## src/rtl/vga_sync_monitor.sv

```systemverilog
// Receive-side VGA timing checker: measures hs/vs timing, tracks lock,
// and rebuilds active-pixel coordinates from blank_n.
module vga_sync_monitor #(
    parameter int H_SYNC      = 96,
    parameter int H_TOTAL     = 800,
    parameter int V_SYNC      = 2,
    parameter int V_TOTAL     = 525,
    parameter int LOCK_FRAMES = 2,
    parameter int CW          = 12
) (
    input  logic          clk,
    input  logic          reset,
    input  logic          hs,
    input  logic          vs,
    input  logic          blank_n,
    output logic [CW-1:0] h_period,
    output logic [CW-1:0] h_sync_len,
    output logic [CW-1:0] v_lines,
    output logic [CW-1:0] v_sync_len,
    output logic          line_strobe,
    output logic          frame_strobe,
    output logic          locked,
    output logic          err_h,
    output logic          err_v,
    output logic [9:0]    px_x,
    output logic [9:0]    px_y,
    output logic          px_valid
);

    localparam int GW = $clog2(LOCK_FRAMES + 1);

    localparam logic [CW-1:0] CMAX   = '1;
    localparam logic [CW-1:0] HS_C   = CW'(H_SYNC);
    localparam logic [CW-1:0] HT_C   = CW'(H_TOTAL);
    localparam logic [CW-1:0] VS_C   = CW'(V_SYNC);
    localparam logic [CW-1:0] VT_C   = CW'(V_TOTAL);
    localparam logic [CW-1:0] VT2_C  = CW'(2 * V_TOTAL);
    localparam logic [GW-1:0] LOCK_C = GW'(LOCK_FRAMES);

    typedef enum logic [1:0] {
        SEARCH,
        MEASURE,
        LOCKED
    } state_t;

    state_t state_q, state_d;

    logic s_hs_q, s_hs_d;
    logic s_vs_q, s_vs_d;
    logic s_blank_q, s_blank_d;
    logic p_hs_q, p_hs_d;
    logic p_vs_q, p_vs_d;

    logic [CW-1:0] h_cnt_q, h_cnt_d;
    logic [CW-1:0] lo_cnt_q, lo_cnt_d;
    logic [CW-1:0] l_cnt_q, l_cnt_d;
    logic [CW-1:0] vl_cnt_q, vl_cnt_d;
    logic [GW-1:0] good_cnt_q, good_cnt_d;

    logic h_seen_q, h_seen_d;
    logic v_seen_q, v_seen_d;
    logic hlen_valid_q, hlen_valid_d;
    logic frame_bad_q, frame_bad_d;
    logic line_act_q, line_act_d;

    logic [CW-1:0] h_period_q, h_period_d;
    logic [CW-1:0] h_sync_len_q, h_sync_len_d;
    logic [CW-1:0] v_lines_q, v_lines_d;
    logic [CW-1:0] v_sync_len_q, v_sync_len_d;

    logic line_strobe_q, line_strobe_d;
    logic frame_strobe_q, frame_strobe_d;
    logic err_h_q, err_h_d;
    logic err_v_q, err_v_d;

    logic [9:0] px_x_q, px_x_d;
    logic [9:0] px_y_q, px_y_d;

    logic          hfall, hrise, vfall;
    logic          measure_h, checking;
    logic          line_ok, frame_ok;
    logic          bad_line, bad_frame;
    logic          timeout;
    logic [CW-1:0] h_next;

    always_comb begin
        hfall     = p_hs_q & ~s_hs_q;
        hrise     = ~p_hs_q & s_hs_q;
        vfall     = p_vs_q & ~s_vs_q;
        measure_h = hfall & h_seen_q;
        checking  = (state_q != SEARCH);
        h_next    = h_cnt_q + 1'b1;

        line_ok  = (h_next == HT_C) && (h_sync_len_q == HS_C)
                && hlen_valid_q;
        frame_ok = (l_cnt_q == VT_C) && (vl_cnt_q == VS_C)
                && !frame_bad_q;

        bad_line  = measure_h && !line_ok && checking;
        bad_frame = vfall && v_seen_q && !frame_ok && checking;

        // An hfall clears h_cnt this cycle, so a saturated count that is
        // ending must not also wipe the h_seen it is about to set.
        timeout = ((h_cnt_q == CMAX) && !hfall) || (l_cnt_q == VT2_C);
    end

    always_comb begin
        s_hs_d    = hs;
        s_vs_d    = vs;
        s_blank_d = blank_n;
        p_hs_d    = s_hs_q;
        p_vs_d    = s_vs_q;

        h_cnt_d      = h_cnt_q;
        lo_cnt_d     = lo_cnt_q;
        l_cnt_d      = l_cnt_q;
        vl_cnt_d     = vl_cnt_q;
        h_seen_d     = h_seen_q;
        hlen_valid_d = hlen_valid_q;
        frame_bad_d  = frame_bad_q;
        h_period_d   = h_period_q;
        h_sync_len_d = h_sync_len_q;
        v_lines_d    = v_lines_q;
        v_sync_len_d = v_sync_len_q;

        line_strobe_d  = measure_h;
        frame_strobe_d = vfall;
        err_h_d        = bad_line;
        err_v_d        = bad_frame;

        if (hfall) begin
            h_cnt_d  = '0;
            h_seen_d = 1'b1;
        end else if (h_cnt_q != CMAX) begin
            h_cnt_d = h_next;
        end
        if (measure_h) begin
            h_period_d = h_next;
        end

        if (hrise) begin
            lo_cnt_d     = '0;
            h_sync_len_d = lo_cnt_q;
            hlen_valid_d = 1'b1;
        end else if (!s_hs_q && lo_cnt_q != CMAX) begin
            lo_cnt_d = lo_cnt_q + 1'b1;
        end

        // A line starting on the vfall cycle belongs to the new frame.
        if (vfall) begin
            l_cnt_d     = measure_h ? CW'(1) : '0;
            vl_cnt_d    = measure_h ? CW'(1) : '0;
            frame_bad_d = 1'b0;
            if (v_seen_q) begin
                v_lines_d    = l_cnt_q;
                v_sync_len_d = vl_cnt_q;
            end
        end else if (measure_h) begin
            l_cnt_d = l_cnt_q + 1'b1;
            if (!s_vs_q) begin
                vl_cnt_d = vl_cnt_q + 1'b1;
            end
        end
        if (bad_line) begin
            frame_bad_d = 1'b1;
        end

        state_d    = state_q;
        good_cnt_d = good_cnt_q;
        v_seen_d   = v_seen_q;
        unique case (state_q)
            SEARCH: begin
                if (vfall) begin
                    v_seen_d   = 1'b1;
                    good_cnt_d = '0;
                    state_d    = MEASURE;
                end
            end
            MEASURE: begin
                if (vfall) begin
                    if (bad_frame) begin
                        good_cnt_d = '0;
                    end else begin
                        good_cnt_d = good_cnt_q + 1'b1;
                        if (good_cnt_d == LOCK_C) begin
                            state_d = LOCKED;
                        end
                    end
                end
            end
            LOCKED: begin
                if (bad_line || bad_frame) begin
                    good_cnt_d = '0;
                    state_d    = MEASURE;
                end
            end
            default: state_d = SEARCH;
        endcase

        if (timeout) begin
            state_d      = SEARCH;
            h_seen_d     = 1'b0;
            v_seen_d     = 1'b0;
            hlen_valid_d = 1'b0;
            frame_bad_d  = 1'b0;
            good_cnt_d   = '0;
        end
    end

    always_comb begin
        px_x_d     = px_x_q;
        px_y_d     = px_y_q;
        line_act_d = line_act_q | s_blank_q;
        // Looking ahead at blank_n holds px_x on the last active pixel.
        if (hfall) begin
            px_x_d = '0;
        end else if (s_blank_q && blank_n) begin
            px_x_d = px_x_q + 1'b1;
        end
        if (hfall) begin
            line_act_d = 1'b0;
        end
        if (vfall) begin
            px_y_d = '0;
        end else if (hfall && line_act_q) begin
            px_y_d = px_y_q + 1'b1;
        end
    end

    always_ff @(posedge clk or negedge reset) begin
        if (!reset) begin
            state_q        <= SEARCH;
            s_hs_q         <= 1'b1;
            s_vs_q         <= 1'b1;
            s_blank_q      <= 1'b0;
            p_hs_q         <= 1'b1;
            p_vs_q         <= 1'b1;
            h_cnt_q        <= '0;
            lo_cnt_q       <= '0;
            l_cnt_q        <= '0;
            vl_cnt_q       <= '0;
            good_cnt_q     <= '0;
            h_seen_q       <= 1'b0;
            v_seen_q       <= 1'b0;
            hlen_valid_q   <= 1'b0;
            frame_bad_q    <= 1'b0;
            line_act_q     <= 1'b0;
            h_period_q     <= '0;
            h_sync_len_q   <= '0;
            v_lines_q      <= '0;
            v_sync_len_q   <= '0;
            line_strobe_q  <= 1'b0;
            frame_strobe_q <= 1'b0;
            err_h_q        <= 1'b0;
            err_v_q        <= 1'b0;
            px_x_q         <= '0;
            px_y_q         <= '0;
        end else begin
            state_q        <= state_d;
            s_hs_q         <= s_hs_d;
            s_vs_q         <= s_vs_d;
            s_blank_q      <= s_blank_d;
            p_hs_q         <= p_hs_d;
            p_vs_q         <= p_vs_d;
            h_cnt_q        <= h_cnt_d;
            lo_cnt_q       <= lo_cnt_d;
            l_cnt_q        <= l_cnt_d;
            vl_cnt_q       <= vl_cnt_d;
            good_cnt_q     <= good_cnt_d;
            h_seen_q       <= h_seen_d;
            v_seen_q       <= v_seen_d;
            hlen_valid_q   <= hlen_valid_d;
            frame_bad_q    <= frame_bad_d;
            line_act_q     <= line_act_d;
            h_period_q     <= h_period_d;
            h_sync_len_q   <= h_sync_len_d;
            v_lines_q      <= v_lines_d;
            v_sync_len_q   <= v_sync_len_d;
            line_strobe_q  <= line_strobe_d;
            frame_strobe_q <= frame_strobe_d;
            err_h_q        <= err_h_d;
            err_v_q        <= err_v_d;
            px_x_q         <= px_x_d;
            px_y_q         <= px_y_d;
        end
    end

    assign h_period     = h_period_q;
    assign h_sync_len   = h_sync_len_q;
    assign v_lines      = v_lines_q;
    assign v_sync_len   = v_sync_len_q;
    assign line_strobe  = line_strobe_q;
    assign frame_strobe = frame_strobe_q;
    assign locked       = (state_q == LOCKED);
    assign err_h        = err_h_q;
    assign err_v        = err_v_q;
    assign px_x         = px_x_q;
    assign px_y         = px_y_q;
    assign px_valid     = s_blank_q;

endmodule

```

## config.mk

```make
export PLATFORM = asap7
export DESIGN_NAME = vga_sync_monitor
export DESIGN_NICKNAME = d
export VERILOG_FILES = /design/src/rtl/vga_sync_monitor.sv
export SDC_FILE = /design/constraint.sdc
export NUM_CORES = 1
export LEC_CHECK = 0
export BUFFER_PORTS_ARGS = -buffer_cell BUFx4_ASAP7_75t_R
export CAP_MARGIN = 20
export CORE_MARGIN = 2
export CORE_UTILIZATION = 32
export CORNER = WC
export DETAILED_ROUTE_END_ITERATION = 10
export SETUP_SLACK_MARGIN = 10.0
export SYNTH_ARGS = -nofsm -noshare
export SYNTH_HDL_FRONTEND = slang
export SYNTH_SLANG_ARGS = --single-unit
export TNS_END_PERCENT = 20
```

## constraint.sdc

```tcl
# times in ps, capacitances in fF
create_clock -name clk -period 540 [get_ports clk]
set_input_delay 108 -clock clk [delete_from_list [all_inputs] [get_ports clk]]
set_output_delay 108 -clock clk [all_outputs]
set_load 1 [all_outputs]
```

## asap7_excerpts/config.mk

```make
# Some lines of asap7/config.mk
# The design's config.mk overrides what is set with ?=.
export DONT_USE_CELLS          = *x1p*_ASAP7* *xp*_ASAP7*
export DONT_USE_CELLS          += SDF* ICG*
export IO_PLACER_H             ?= M4
export IO_PLACER_V             ?= M5
export PLACE_DENSITY ?= 0.60
export MIN_ROUTING_LAYER       ?= M2
export MIN_CLK_ROUTING_LAYER   ?= M4
export MAX_ROUTING_LAYER       ?= M7
```

## asap7_excerpts/tech.lef

```lef
# Some lines of asap7/lef/asap7_tech_1x_201209.lef
LAYER M2
  TYPE ROUTING ;
  DIRECTION HORIZONTAL ;
  WIDTH 0.018 ;
  PITCH 0.045 0.036 ;
END M2
LAYER M3
  TYPE ROUTING ;
  DIRECTION VERTICAL ;
  PITCH 0.036 ;
  WIDTH 0.018 ;
END M3
LAYER M4
  TYPE ROUTING ;
  DIRECTION HORIZONTAL ;
  PITCH 0.048 ;
  WIDTH 0.024 ;
END M4
LAYER M5
  TYPE ROUTING ;
  DIRECTION VERTICAL ;
  PITCH 0.048 ;
  WIDTH 0.024 ;
END M5
LAYER M6
  TYPE ROUTING ;
  DIRECTION HORIZONTAL ;
  PITCH 0.064 ;
  WIDTH 0.032 ;
END M6
LAYER M7
  TYPE ROUTING ;
  DIRECTION VERTICAL ;
  PITCH 0.064 ;
  WIDTH 0.032 ;
  TYPE ROUTING ;
  DIRECTION VERTICAL ;
END M7
# Some lines of asap7/lef/asap7sc7p5t_28_R_1x_220121a.lef
SITE asap7sc7p5t
  CLASS CORE ;
  SIZE 0.054 BY 0.270 ;
END asap7sc7p5t
```

## asap7_excerpts/setRC.tcl

```tcl
# Some lines of asap7/setRC.tcl
# kohm/um and fF/um, for estimates until the routed wires are extracted.
set_layer_rc -layer M2 -resistance 4.62311E-02 -capacitance 1.84542E-01
set_layer_rc -layer M3 -resistance 3.63251E-02 -capacitance 1.53955E-01
set_layer_rc -layer M4 -resistance 2.03083E-02 -capacitance 1.89434E-01
set_layer_rc -layer M5 -resistance 1.93005E-02 -capacitance 1.71593E-01
set_layer_rc -layer M6 -resistance 1.18619E-02 -capacitance 1.76146E-01
set_layer_rc -layer M7 -resistance 1.25311E-02 -capacitance 1.47030E-01
set_wire_rc -signal -resistance 3.23151E-02 -capacitance 1.73323E-01
set_wire_rc -clock -resistance 5.13971E-02 -capacitance 1.44549E-01
```

## asap7_excerpts/cells.lib

```liberty
/* Parts of the Liberty data used for synthesis and timing (excerpt, values as in the source).
   Cells: for some kinds of gate, the type with the most total area after synthesis of run 1. It
   also covers part of the worst setup path after layout of run 1. Some of that path's arcs have
   their delay table, with only the index points near the path's slews and loads. The other tables
   are samples, cut to their first index points. Units and nominal conditions, the same in each
   file, are given once. Other cells, attributes and tables are omitted. */
/* asap7/lib/NLDM/asap7sc7p5t_INVBUF_RVT_SS_nldm_220122.lib.gz */
library (asap7sc7p5t_INVBUF_RVT_SS_nldm_211120) {
  delay_model : table_lookup;
  capacitive_load_unit (1,ff);
  leakage_power_unit : "1pW";
  time_unit : "1ps";
  voltage_unit : "1V";
  nom_temperature : 100;
  nom_voltage : 0.63;
  operating_conditions (PVT_0P63V_100C) {
    process : 1;
    temperature : 100;
    voltage : 0.63;
  }
  lu_table_template (delay_template_7x7_x1) {
    variable_1 : input_net_transition;
    variable_2 : total_output_net_capacitance;
  }
  cell (BUFx2_ASAP7_75t_R) {
    area : 0.0729;
    pin (Y) {
      direction : output;
      function : "A";
      max_capacitance : 92.16;
      timing () {
        related_pin : "A";
        timing_sense : positive_unate;
        timing_type : combinational;
        cell_fall (delay_template_7x7_x1) {
          index_1 ("10, 20, 40");
          index_2 ("1.44, 2.88, 5.76");
          values ( \
            "29.3422, 33.9744, 41.8852", \
            "32.9584, 37.607, 45.5072", \
            "39.9892, 44.6455, 52.5143" \
          );
        }
      }
    }
    pin (A) {
      direction : input;
      capacitance : 0.5065;
    }
  }
  cell (INVx1_ASAP7_75t_R) {
    area : 0.04374;
    leakage_power () {
      value : 707.158;
    }
    pin (Y) {
      direction : output;
      function : "!A";
      max_capacitance : 46.08;
    }
    pin (A) {
      direction : input;
      capacitance : 0.578766;
    }
  }
}
/* asap7/lib/NLDM/asap7sc7p5t_OA_RVT_SS_nldm_211120.lib.gz */
library (asap7sc7p5t_OA_RVT_SS_nldm_211120) {
  lu_table_template (delay_template_7x7_x1) {
    variable_1 : input_net_transition;
    variable_2 : total_output_net_capacitance;
  }
  cell (OA21x2_ASAP7_75t_R) {
    area : 0.10206;
    leakage_power () {
      value : 2495.68;
    }
    pin (Y) {
      direction : output;
      function : "(A1 * B) + (A2 * B)";
      max_capacitance : 92.16;
    }
    pin (A1) {
      direction : input;
      capacitance : 0.513005;
    }
    pin (A2) {
      direction : input;
      capacitance : 0.542924;
    }
    pin (B) {
      direction : input;
      capacitance : 0.531608;
    }
  }
  cell (OAI21x1_ASAP7_75t_R) {
    area : 0.11664;
    pin (Y) {
      direction : output;
      function : "(!A1 * !A2) + (!B)";
      max_capacitance : 46.08;
      timing () {
        related_pin : "A2";
        timing_sense : negative_unate;
        timing_type : combinational;
        cell_rise (delay_template_7x7_x1) {
          index_1 ("40, 80");
          index_2 ("0.72, 1.44");
          values ( \
            "23.016, 28.2691", \
            "28.5238, 35.1494" \
          );
        }
      }
    }
    pin (A1) {
      direction : input;
      capacitance : 1.02824;
    }
    pin (A2) {
      direction : input;
      capacitance : 0.874367;
    }
    pin (B) {
      direction : input;
      capacitance : 1.16756;
    }
  }
}
/* asap7/lib/NLDM/asap7sc7p5t_SEQ_RVT_SS_nldm_220123.lib */
library (asap7sc7p5t_SEQ_RVT_SS_nldm_220123) {
  lu_table_template (delay_template_7x7) {
    variable_1 : input_net_transition;
    variable_2 : total_output_net_capacitance;
  }
  power_lut_template (passive_power_template_7x1) {
    variable_1 : input_transition_time;
  }
  cell (DFFASRHQNx1_ASAP7_75t_R) {
    area : 0.37908;
    leakage_power () {
      value : 4004.39;
    }
    pin (QN) {
      direction : output;
      function : "IQN";
      max_capacitance : 46.08;
      timing () {
        related_pin : "CLK";
        timing_sense : non_unate;
        timing_type : rising_edge;
        cell_fall (delay_template_7x7) {
          index_1 ("20, 40");
          index_2 ("0.72, 1.44");
          values ( \
            "85.879, 95.2297", \
            "92.7843, 102.134" \
          );
        }
      }
    }
    pin (CLK) {
      direction : input;
      capacitance : 0.433982;
      internal_power () {
        when : "(!D * !RESETN * !SETN * !QN)";
        rise_power (passive_power_template_7x1) {
          index_1 ("5, 10");
          values ( \
            "0.212268, 0.210696" \
          );
        }
      }
    }
    pin (D) {
      direction : input;
      capacitance : 0.527811;
    }
    pin (RESETN) {
      direction : input;
      capacitance : 0.704025;
    }
    pin (SETN) {
      direction : input;
      capacitance : 1.02641;
    }
    ff (IQN,IQNN) {
      clear : "!SETN";
      clocked_on : "CLK";
      next_state : "!D";
      preset : "!RESETN";
    }
  }
}
/* asap7/lib/NLDM/asap7sc7p5t_SIMPLE_RVT_SS_nldm_211120.lib.gz */
library (asap7sc7p5t_SIMPLE_RVT_SS_nldm_211120) {
  lu_table_template (delay_template_7x7_x1) {
    variable_1 : input_net_transition;
    variable_2 : total_output_net_capacitance;
  }
  cell (AND3x2_ASAP7_75t_R) {
    area : 0.10206;
    pin (Y) {
      direction : output;
      function : "(A * B * C)";
      max_capacitance : 92.16;
      timing () {
        related_pin : "C";
        timing_sense : positive_unate;
        timing_type : combinational;
        cell_rise (delay_template_7x7_x1) {
          index_1 ("20, 40, 80");
          index_2 ("1.44, 2.88, 5.76");
          values ( \
            "44.7684, 51.4141, 62.4758", \
            "48.6515, 55.1477, 66.2", \
            "55.4782, 62.2038, 73.385" \
          );
        }
      }
    }
    pin (A) {
      direction : input;
      capacitance : 0.548068;
    }
    pin (B) {
      direction : input;
      capacitance : 0.509482;
    }
    pin (C) {
      direction : input;
      capacitance : 0.542222;
    }
  }
  cell (NAND2x1_ASAP7_75t_R) {
    area : 0.08748;
    leakage_power () {
      value : 1019.9;
    }
    pin (Y) {
      direction : output;
      function : "(!A) + (!B)";
      max_capacitance : 46.08;
    }
    pin (A) {
      direction : input;
      capacitance : 0.924899;
    }
    pin (B) {
      direction : input;
      capacitance : 0.924444;
    }
  }
  cell (OR2x2_ASAP7_75t_R) {
    area : 0.08748;
    pin (Y) {
      direction : output;
      function : "(A) + (B)";
      max_capacitance : 92.16;
      timing () {
        related_pin : "B";
        timing_sense : positive_unate;
        timing_type : combinational;
        cell_fall (delay_template_7x7_x1) {
          index_1 ("20, 40");
          index_2 ("1.44, 2.88");
          values ( \
            "38.7949, 44.0292", \
            "45.0362, 50.2291" \
          );
        }
      }
    }
    pin (A) {
      direction : input;
      capacitance : 0.473034;
    }
    pin (B) {
      direction : input;
      capacitance : 0.486821;
    }
  }
}
```

**After elaboration in Yosys (flattened, before gate mapping)**

Cells that the tools add are included.

- Bits of input ports: 5
- Register bits: 134
- RAM bits: 0
- Memories: 0
- ROM bits: 0
- Bits in latches: 0
- Output and inout bits: 74

- Multipliers: 0
- Reduce and logical (&&, ||, !) cells: 38
- $add $sub $neg: 7
- Muxes and demuxes: 38
- Shifts and indexed selects: 0
- Eq/ne operators: 17
- Divide/modulo/power cells: 0
- Order comparisons: 0
- Bitwise logic cells: 8

Operator list:

| cell | number |
|---|---|
| $mux 12 | 9 |
| $add 12x1->12 const B | 4 |
| $mux 10 | 4 |
| $eq 12x10->1 const B | 2 |
| $ne 12x12->1 const B | 2 |
| $mux 2 | 11 |
| $add 10x1->10 const B | 2 |
| $reduce_bool 2->1 | 10 |
| $logic_and 1x1->1 | 13 |
| $eq 12x11->1 const B | 1 |
| $eq 12x12->1 const B | 1 |
| $eq 12x2->1 const B | 1 |
| $eq 12x7->1 const B | 1 |
| $mux 1 | 12 |
| $ne 3x3->1 const B | 4 |
| $pmux 2 s3 | 2 |
| $reduce_and 2->1 | 3 |
| $logic_not 1->1 | 5 |
| $reduce_and 5->1 | 1 |
| $and 1x1->1 | 4 |
| $eq 2x2->1 const B | 2 |
| $reduce_and 4->1 | 1 |
| $reduce_bool 4->1 | 1 |
| $ne 3x1->1 const B | 1 |
| other kinds (8) | 11 |

**Depth between registers and ports, before layout**

Gate-level depths: netlist of run 1.

- Depth after elaboration: 11
- Mapped depth: 9

**Least setup slack after synthesis of run 1**

No wires, ideal clock.

- Path kind: register to register
- Start: register l_cnt_q[0]
- End: register l_cnt_q[11]
- Path buffers: 0
- Period minus slack after synthesis: 542.2 ps
- Data arrival time: 508.9 ps
- Cell stages (with the launch flop): 7
- Library setup time: 33.3 ps
- Slack: -2.2 ps
- Path through: DFFASRHQNx1 OR2x2 OR5x2 OR5x1 OR5x1 XOR2x2 AND2x4

- Word-level cells in the longest chain between the ends: 3

Ends and longest elaborated chain:

| what | line | text |
|---|---|---|
| start, declared | 56 | `logic [CW-1:0] l_cnt_q, l_cnt_d;` |
| start signal, assigned | 267 | `l_cnt_q <= l_cnt_d;` |
| $add 12x1->12 | 159 | `l_cnt_d = l_cnt_q + 1'b1;` |
| $mux 12 | 158 | `end else if (measure_h) begin` |
| $mux 12 | 150 | `if (vfall) begin` |

Every way passes these cells. The select of a mux whose other input is x is not followed.
A chain may end at the register's enable or synchronous reset.

**Worst setup path after layout of run 1**

- Start: register l_cnt_q[1]
- End: register l_cnt_q[10]

The elaborated chain is that of the path after synthesis.

**The excerpt's cells in the synthesized netlist of run 1**

Cells by type:

| cell | number | area (um^2) |
|---|---|---|
| DFFASRHQNx1 | 134 | 50.797 |
| NAND2x1 | 63 | 5.511 |
| INVx1 | 104 | 4.549 |
| OA21x2 | 44 | 4.491 |
| OR2x2 | 24 | 2.100 |
| BUFx2 | 25 | 1.822 |
| OAI21x1 | 15 | 1.750 |
| AND3x2 | 3 | 0.306 |
| types not in the excerpt (28) | 230 | 23.663 |
| total | 642 | 94.989 |

**Slew, load and delay along the final worst setup path of run 1**

Loads are pin plus wire capacitance. Wire resistance can move a delay away from a plain table lookup.

- Path kind: register to register
- Launch clock arrival: 121.9 ps

Arc by arc:

| cell | pins | transitions | input wire delay (ps) | input slew (ps) | load (fF) | arc delay (ps) | output arrival (ps) |
|---|---|---|---|---|---|---|---|
| DFFASRHQNx1 | CLK -> QN | rise -> fall | 0.0 | 21.8 | 1.06 | 90.9 | 212.8 |
| OR2x2 | B -> Y | fall -> fall | 0.1 | 39.0 | 1.14 | 43.6 | 256.5 |
| OR5x2 | E -> Y | fall -> fall | 0.1 | 16.1 | 3.43 | 99.5 | 356.1 |
| OR5x1 | A -> Y | fall -> fall | 0.3 | 44.4 | 1.15 | 70.3 | 426.7 |
| BUFx2 | A -> Y | fall -> fall | 0.0 | 31.4 | 2.85 | 41.4 | 468.2 |
| OR3x1 | C -> Y | fall -> fall | 0.1 | 22.2 | 3.05 | 62.1 | 530.3 |
| OAI21x1 | A2 -> Y | fall -> rise | 0.2 | 43.8 | 0.61 | 22.7 | 553.2 |
| AND3x2 | C -> Y | rise -> rise | 0.0 | 28.1 | 0.60 | 42.5 | 595.7 |

- Data arrival time: 595.7 ps
- Required time: 630.2 ps
- Slack: 34.5 ps

==> flow_metrics.env, run 1 <==
export IMPL_die_h_um=21.2
export IMPL_netlist_area_um2=95.0
export IMPL_max_cap_violations=0
export IMPL_num_vias=6183
export IMPL_arrival_ps=596
export IMPL_die_x_um=21.2
export IMPL_seqPwrFrac_pct=36.7
export IMPL_grt_overflow=0
export IMPL_p_sw_uw=179
export IMPL_power_leakage_nw=1260
export IMPL_yosys_area_share_simple_pct=23.3
export IMPL_crit_type="flop to flop"
export IMPL_route_m3_wl_um=923
export IMPL_endpoint_kind="flop"
export IMPL_fin_skew_ps=8.59
export IMPL_drc=0
export IMPL_grt_first_pass_wirelength_mm=2.95
export IMPL_clk_pin_slew_worst_paths_ps=22
export IMPL_critical_path_startpoint_type="flop"
export IMPL_netlist_top_cell_by_area="DFFASRHQNx1"
export IMPL_worst_pin_slew_ps=309
export IMPL_seq_area_frac_synth_pct=53.5
export IMPL_rows=63
export IMPL_timing_fmax_mhz=1980
export IMPL_nFillCells=1496
export IMPL_yosysTopAreaCellShare_pct=53.5
export IMPL_p_int_uw=450
export IMPL_required_ps=630
export IMPL_start_util_pct=32.5
export IMPL_hpwl_mm=1.37
export IMPL_routed_top_layer="M5"
export IMPL_cts_max_level=4
export IMPL_finalSetupViolations=0
export IMPL_power_frac_comb_pct=26.2
export IMPL_gp_congestion=0.536
export IMPL_avgSynthCellArea_um2=0.148
export IMPL_drtAntennaViolNets=0
export IMPL_via_per_inst=6.09
export IMPL_p_per_area_nw_per_um2=5330
export IMPL_core_area_um2=292
export IMPL_ys_async_sr_fraction_pct=100
export IMPL_maxSlewHeadroom_pct=3.52
export IMPL_cts_root_buf="BUFx4"
export IMPL_firstDrtPassIters=4
export IMPL_ys_top_cells_by_count="DFFASRHQNx1, INVx1, NAND2x1"
export IMPL_track_usage_pct=4.99
export IMPL_post_cts_setup_buffer_count=0
export IMPL_synth_compound_area_share_pct=12.5
export IMPL_drive_gt1_share_pct=32.0
export IMPL_ios=79
export IMPL_yosysMostFrequentCell="DFFASRHQNx1"
export IMPL_cts_buffers=17
export IMPL_synth_cell_type_count=36
export IMPL_status="complete, but fails checks"
export IMPL_grt_pass1_vias=5687
export IMPL_cts_tree="built"
export IMPL_port_buffers=78
export IMPL_drt_wl_total_mm=1.83
export IMPL_min_delay_path_class="input port to async pin"
export IMPL_slew_violations=0
export IMPL_cts_sinks=134
export IMPL_dieArea_um2=451
export IMPL_fin_util_pct=40.5
export IMPL_syn_inst=642
export IMPL_synth_adder_area_share_pct=0
export IMPL_yosys_register_bits=134
export IMPL_swShare_pct=28.4
export IMPL_drt_initial_drc_count=149
export IMPL_whs_ps=-11.9
export IMPL_wl_m2_um=763
export IMPL_p_clk_share_pct=37.0
export IMPL_syn_to_final_growth_pct=24.5
export IMPL_clk_latency_ps=123
export IMPL_grt_max_degree=85
export IMPL_multi_input_comb_area_um2=37.4
export IMPL_avgRoutedWirePerCell_um=1.80
export IMPL_ys_warn_count=1
export IMPL_totalPowerFinal_uw=630
export IMPL_synth_area_top_cells="DFFASRHQNx1, NAND2x1, INVx1"
export IMPL_fin_nets=883
export IMPL_clockBufferDepth=2
export IMPL_hold_viol=4
export IMPL_synth_comb_area_leader="simple AND/OR/NAND/NOR gates"
export IMPL_r2r_slack_ps=34
export IMPL_rsz0062_at_grt="no"
export IMPL_seq_area_um2=50.8
export IMPL_violations="hold timing"
export IMPL_synth_xor_area_share_pct=3.55
export IMPL_diodes=0
export IMPL_vdd_drop_max_mv=2.44
export IMPL_wl_m4_um=106
export IMPL_final_setup_tns_ps=0
export IMPL_fin_crit_sh_pct=93.6
export IMPL_ys_flop_type="DFFASRHQNx1"
export IMPL_crit_fanout=5
export IMPL_fin_crit_ps=506
[metrics by stage]
stage | hold WS, ps | cells | cell area, um2 | setup slack, ps
CTS | 16.9 | 1016 | 118 | 35.6
floorplan | 65.2 | 775 | 101 | 12.7
finish | -11.9 | 1016 | 118 | 34.5
detailed placement | 85.2 | 982 | 113 | 38.8
global placement | 84.4 | 982 | 113 | 40.4
global route | 8.60 | 1016 | 118 | 22.5
[power by group through the flow]
stage / sequential (mW) / clock (mW) / combinational, mW
2_1_floorplan: 0.235 / 0 / 0.105
3_3_place_gp: 0.235 / 0 / 0.167
3_5_place_dp: 0.235 / 0 / 0.168
4_1_cts: 0.232 / 0.237 / 0.169
5_1_grt: 0.233 / 0.245 / 0.176
6_report: 0.231 / 0.233 / 0.165
[flip-flops by register name, indices dropped and copies added, names as in the netlist, 2 cells and up]
| register | count |
|---|---|
| h_cnt_q | 12 |
| h_period | 12 |
| h_sync_len | 12 |
| l_cnt_q | 12 |
| lo_cnt_q | 12 |
| v_lines | 12 |
| v_sync_len | 12 |
| vl_cnt_q | 12 |
| px_x | 10 |
| px_y | 10 |
| good_cnt_q | 2 |
| state_q | 2 |
[layer usage]
| metal | up-vias | global-route usage, % |
|---|---|---|
| M7 | - | 0 |
| M6 | 0 | 0 |
| M5 | 0 | 1.23 |
| M4 | 67 | 1.84 |
| M3 | 200 | 10.1 |
| M2 | 3492 | 11.1 |
| M1 | 2424 | - |
[cell families after synthesis]
kind of cell           count (synthesis)
AO/OA/AOI/OAI                        114
XOR/XNOR                              21
buffers and inverters                133
flip-flops                           134
other                                  1
AND/OR/NAND/NOR                      239
[critical path, stage by stage, from the launching register on]
cell and delay [ps]:
DFFASRHQNx1 91, OR2x2 44, OR5x2 99, OR5x1 70, BUFx2 41, OR3x1 62
OAI21x1 23, AND3x2 43
[final cells by class]
class,instances,share of cell area [%]
clock buffers,26,4.06
well taps,126,3.11
flip-flops and latches,134,43.0
multi-input cells,374,31.6
inverters,106,3.95
repair buffers,111,8.98
tie cells,134,4.96
clock inverters,5,0.358
[cell usage in the layout (no fill, tap or decap), types with 31 or more instances in the layout]
cell type    Yosys  layout
AND2x2          36      36
BUFx4            0      78
NAND2x1         63      63
TIEHIx1          1     134
BUFx2           25      31
AND3x1          36      36
OA21x2          44      44
DFFASRHQNx1    134     134
INVx1          104     104
AO21x1          40      40
[path summary, 6_finish.rpt]
check / startpoint / to / cells after the start
hold / removal: reset / v_sync_len[11] / 1
hold reg to reg: line_act_q / line_act_q / 1
max in group asynchronous: reset / lo_cnt_q[7] / 2
setup / recovery: l_cnt_q[1] / l_cnt_q[10] / 7
setup reg to reg: l_cnt_q[1] / l_cnt_q[10] / 7
min in group clk: vs / p_vs_d / 2
[what timing repair did]
action | in CTS | in global routing
hold buffers | 3 | 0
gates resized for setup | 0 | 0
endpoints found under the hold margin | 3 | 0
Power figures use the tool's default switching activity.
==> inputs of run 2 (changes only) <==
--- a/config.mk
+++ b/config.mk
@@ -5,13 +5,15 @@
 export SDC_FILE = /design/constraint.sdc
 export NUM_CORES = 1
 export LEC_CHECK = 0
-export BUFFER_PORTS_ARGS = -buffer_cell BUFx4_ASAP7_75t_R
 export CAP_MARGIN = 20
 export CORE_MARGIN = 2
 export CORE_UTILIZATION = 32
 export CORNER = WC
 export DETAILED_ROUTE_END_ITERATION = 10
+export DONT_BUFFER_PORTS = 1
+export REMOVE_ABC_BUFFERS = 1
 export SETUP_SLACK_MARGIN = 10.0
+export SKIP_CTS_REPAIR_TIMING = 1
 export SYNTH_ARGS = -nofsm -noshare
 export SYNTH_HDL_FRONTEND = slang
 export SYNTH_SLANG_ARGS = --single-unit
==> run 2 against run 1 <==
The run ends with slew limit unresolved. Routed wire length is 1.4% lower. Flip-flop and latch count stayed put. Sequential share of layout area is 3.4 points higher. Via count is 3.5% lower. Combinational power is 24% lower. Core utilization is 3.0 points lower. Die area stayed put. Largest power group is now registers.
==> flow_metrics.env, run 2 (synthesized netlist as in run 1, its figures left out) <==
export IMPL_dp_slack_ps=35.3
export IMPL_status="complete, but fails checks"
export IMPL_cts_max_level=4
export IMPL_grt_max_degree=135
export IMPL_drt_initial_drc_count=120
export IMPL_cts_buffers=17
export IMPL_dieArea_um2=451
export IMPL_grt_overflow=0
export IMPL_die_x_um=21.2
export IMPL_start_util_pct=32.5
export IMPL_rsz0062_at_grt="no"
export IMPL_fin_crit_ps=510
export IMPL_fin_skew_ps=8.87
export IMPL_cts_root_buf="BUFx4"
export IMPL_clockBufferDepth=2
export IMPL_drtAntennaViolNets=0
export IMPL_cts_tree="built"
export IMPL_finalSetupViolations=0
export IMPL_r2r_cells=7
export IMPL_gp_congestion=0.533
export IMPL_diodes=0
export IMPL_grt_pass1_vias=5305
export IMPL_violations="slew limit"
export IMPL_vdd_drop_max_mv=1.88
export IMPL_syn_to_final_growth_pct=15.3
export IMPL_ios=79
export IMPL_min_delay_path_class="input port to flop"
export IMPL_whs_ps=8.49
export IMPL_fin_nets=802
export IMPL_endpoint_kind="flop"
export IMPL_endpoint="l_cnt_q[10]"
export IMPL_final_setup_tns_ps=0
export IMPL_r2r_start="l_cnt_q[1]"
export IMPL_drive_gt1_share_pct=25.1
export IMPL_finalInstanceArea_um2=110
export IMPL_die_h_um=21.2
export IMPL_hpwl_mm=1.31
export IMPL_drt_wl_total_mm=1.81
export IMPL_rr_endpoint="l_cnt_q[10]"
export IMPL_crit_fanout=4
export IMPL_port_buffers=0
export IMPL_instances_no_fill=934
export IMPL_slew_violations=16
export IMPL_avgRoutedWirePerCell_um=1.93
export IMPL_track_usage_pct=4.88
export IMPL_critical_path_startpoint_type="flop"
export IMPL_r2r_slack_ps=30
export IMPL_required_ps=631
export IMPL_power_leakage_nw=1040
export IMPL_maxSlewHeadroom_pct=-2.12
export IMPL_grt_first_pass_wirelength_mm=2.84
export IMPL_worst_pin_slew_ps=327
export IMPL_num_vias=5968
export IMPL_firstDrtPassIters=4
export IMPL_cts_sinks=134
export IMPL_layout_setup_ws_ps=30.0
export IMPL_arrival_ps=601
export IMPL_final_cell_mix="DFFASRHQNx1, TIEHIx1, INVx1"
export IMPL_fin_crit_sh_pct=94.4
export IMPL_max_cap_violations=0
export IMPL_fin_util_pct=37.5
export IMPL_clk_latency_ps=125
export IMPL_crit_type="flop to flop"
export IMPL_timing_fmax_mhz=1960
export IMPL_via_per_inst=6.39
export IMPL_p_per_area_nw_per_um2=5280
export IMPL_core_area_um2=292
export IMPL_clk_pin_slew_worst_paths_ps=24
export IMPL_rows=63
export IMPL_placed_cell_area_um2=104
export IMPL_hold_viol=0
export IMPL_dp_cells=897
export IMPL_totalPowerFinal_uw=578
export IMPL_crit_start="l_cnt_q[1]"
export IMPL_drc=0
run 2: cell types whose count changed in the layout (fill, tap and decap cells not counted):
cell and delta:
INVx5 +2, BUFx4 -77, INVx4 -3, BUFx10 -1
BUFx8 -2, INVx3 +4, INVx6 +2, BUFx2 -3
BUFx3 -1, BUFx6f -3
run 2: area by class of cell:
type,instances,area (um2)
Timing Repair Buffer,30,2.33
Clock inverter,10,0.889
Tap cell,126,3.67
Tie cell,134,5.86
Multi-Input combinational cell,374,37.4
Inverter,106,4.67
Sequential cell,134,50.8
Clock buffer,20,3.92
Fill cell,1452,183
run 2: worst min-delay path by stage:
stage | from | to | slack [ps] | cells past startpoint
4_1_cts | reset | v_lines[7] | -48 | 0
2_1_floorplan | reset | p_hs_d | 65 | 0
3_5_place_dp | reset | v_lines[7] | 85 | 0
6_report | blank_n | px_valid | 8 | 2
5_1_grt | blank_n | px_valid | 1 | 2
3_3_place_gp | reset | v_lines[7] | 85 | 0
run 2: critical path, cell delays in order, from the launching register on:
cell and delay [ps]:
DFFASRHQNx1 94, OR2x2 44, OR5x2 90, OR5x1 80, BUFx2 41, OR3x1 62
OAI21x1 23, AND3x2 43
run 2: routing by layer:
metal  track usage (%)  up-vias  routed length, um
M1                   -     2261                  -
M2                10.8     3397                723
M3                9.33      240                872
M4                2.40       68                166
M5                1.39        2                 44
M6                   0        0                  0
M7                   0        -                  0
run 2: power by group:
| part | switching (mW) | total, mW | internal (mW) |
|---|---|---|---|
| Combinational | 0.0679 | 0.126 | 0.0575 |
| Clock | 0.0957 | 0.221 | 0.125 |
| Sequential | 0.0167 | 0.231 | 0.214 |
| Total | 0.180 | 0.578 | 0.397 |
==> inputs of run 3 (changes only) <==
--- a/config.mk
+++ b/config.mk
@@ -5,8 +5,8 @@
 export SDC_FILE = /design/constraint.sdc
 export NUM_CORES = 1
 export LEC_CHECK = 0
+export ABC_CLOCK_PERIOD_IN_PS = 540
 export CAP_MARGIN = 20
-export CORE_MARGIN = 2
 export CORE_UTILIZATION = 32
 export CORNER = WC
 export DETAILED_ROUTE_END_ITERATION = 10
==> run 3 against run 2 <==
The flow finishes with violations (hold timing, slew limit). Final cell count grew 0.75%. Sequential power is essentially flat. Power grew 2.5%. Maximum frequency grew 0.39%. Largest cell class unchanged. Worst setup slack gained 2.0 ps.
==> flow_metrics.env, run 3 (synthesized netlist as in run 1, its figures left out) <==
export IMPL_status="complete, but fails checks"
export IMPL_violations="hold timing, slew limit"
export IMPL_max_cap_violations=0
export IMPL_fin_crit_sh_pct=94.1
export IMPL_track_usage_pct=5.81
export IMPL_die_h_um=19.2
export IMPL_finalSetupViolations=0
export IMPL_crit_fanout=4
export IMPL_swShare_pct=30.2
export IMPL_whs_ps=-2.31
export IMPL_vdd_drop_max_mv=2.18
export IMPL_p_per_area_nw_per_um2=5370
export IMPL_nFillCells=1436
export IMPL_num_vias=6003
export IMPL_p_clk_share_pct=39.7
export IMPL_cts_buffers=17
export IMPL_worst_pin_slew_ps=420
export IMPL_port_buffers=0
export IMPL_slowest_stage="DFFASRHQNx1"
export IMPL_start_util_pct=32.5
export IMPL_diodes=0
export IMPL_fin_skew_ps=7.84
export IMPL_totalPowerFinal_uw=593
export IMPL_slew_violations=91
export IMPL_seq_area_um2=50.8
export IMPL_grt_busiest_layer="M2"
export IMPL_grt_max_degree=135
export IMPL_critical_path_startpoint_type="flop"
export IMPL_hold_viol=2
export IMPL_use_m3_pct=11.5
export IMPL_grtUsagem2_pct=13.2
export IMPL_crit_path_max_incr_delay_ps=93
export IMPL_clk_latency_ps=124
export IMPL_arrival_ps=598
export IMPL_rsz0062_at_grt="no"
export IMPL_drtAntennaViolNets=0
export IMPL_avgRoutedWirePerCell_um=1.86
export IMPL_use_m4_pct=2.79
export IMPL_crit_type="flop to flop"
export IMPL_final_cell_mix="DFFASRHQNx1, TIEHIx1, INVx1"
export IMPL_grt_first_pass_wirelength_mm=2.73
export IMPL_dieArea_um2=370
export IMPL_gp_congestion=0.539
export IMPL_endpoint_kind="flop"
export IMPL_fin_util_pct=37.8
export IMPL_timing_fmax_mhz=1970
export IMPL_core_area_um2=292
export IMPL_p_sw_uw=179
export IMPL_multi_input_comb_area_um2=37.4
export IMPL_grt_pass1_vias=5340
export IMPL_maxSlewHeadroom_pct=-31.3
export IMPL_die_x_um=19.2
export IMPL_seqPwrFrac_pct=39.0
export IMPL_fin_nets=807
export IMPL_cts_tree="built"
export IMPL_power_frac_comb_pct=21.3
export IMPL_firstDrtPassIters=3
export IMPL_drt_initial_drc_count=106
export IMPL_cts_max_level=4
export IMPL_crit_chain="OR2x2 > OR5x2 > OR5x1 > BUFx2 > OR3x1 > OAI21x1 > AND3x2"
export IMPL_syn_to_final_growth_pct=16.2
export IMPL_min_delay_path_class="input port to async pin"
export IMPL_cts_root_buf="BUFx4"
export IMPL_p_int_uw=413
export IMPL_ios=79
export IMPL_clockBufferDepth=2
export IMPL_cts_sinks=134
export IMPL_required_ps=630
export IMPL_hpwl_mm=1.23
export IMPL_via_per_inst=6.38
export IMPL_grt_overflow=0
export IMPL_drive_gt1_share_pct=25.8
export IMPL_drt_wl_total_mm=1.75
export IMPL_drc=0
export IMPL_power_leakage_nw=1060
export IMPL_rows=63
export IMPL_fin_crit_ps=508
export IMPL_clk_pin_slew_worst_paths_ps=22
run 3: cell count changes in the layout (fill, tap and decap cells not counted), sizes merged:
cell  delta
INV      -1
BUF      +8
run 3: final cells by class:
| cell class | count | share of cell area, % |
|---|---|---|
| Inverter | 106 | 4.23 |
| Multi-Input combinational cell | 374 | 33.9 |
| Tie cell | 134 | 5.31 |
| Timing Repair Buffer | 35 | 2.44 |
| Sequential cell | 134 | 46.0 |
| Clock buffer | 23 | 4.08 |
| Tap cell | 126 | 3.33 |
| Clock inverter | 9 | 0.687 |
run 3: layer usage:
layer  routed length [um]  up-vias
M1                      -     2273
M2                    694     3440
M3                    851      243
M4                    166       47
M5                     38        0
M6                      0        0
M7                      0        -
run 3: critical path, delay by kind of cell (launching register included):
kind                   cells  cell delay, ps
AND/OR/NAND/NOR            5             318
AO/OA/AOI/OAI              1              23
flip-flops                 1              93
buffers and inverters      1              41
run 3: metrics by stage:
| step | setup WS, ps | cells | instance area, um2 | hold WS [ps] | setup TNS [ps] |
|---|---|---|---|---|---|
| 2_1_floorplan | -61.1 | 748 | 98.8 | 65.2 | -328 |
| 3_3_place_gp | 42.5 | 899 | 104 | 84.4 | 0 |
| 3_5_place_dp | 39.8 | 899 | 104 | 84.6 | 0 |
| 4_1_cts | 34.4 | 931 | 110 | -47.3 | 0 |
| 5_1_grt | 21.7 | 941 | 110 | 3.01 | 0 |
| 6_report | 32.0 | 941 | 110 | -2.31 | 0 |
run 3: final timing paths:
check,slack [ps],depth (start not counted),to,start
setup reg to reg,32,7,l_cnt_q[10],l_cnt_q[1]
min in group clk,11,2,px_x[0],blank_n
setup / recovery,32,7,l_cnt_q[10],l_cnt_q[1]
max in group asynchronous,296,1,p_vs_d,reset
hold / removal,-2,1,v_lines[8],reset
hold reg to reg,83,1,p_vs_q,p_vs_d
run 3: power by group through the flow:
stage | registers (mW) | logic, mW | clock network (mW)
3_5_place_dp | 0.235 | 0.122 | 0
5_1_grt | 0.233 | 0.136 | 0.248
2_1_floorplan | 0.236 | 0.104 | 0
3_3_place_gp | 0.235 | 0.122 | 0
4_1_cts | 0.231 | 0.123 | 0.239
6_report | 0.231 | 0.126 | 0.235
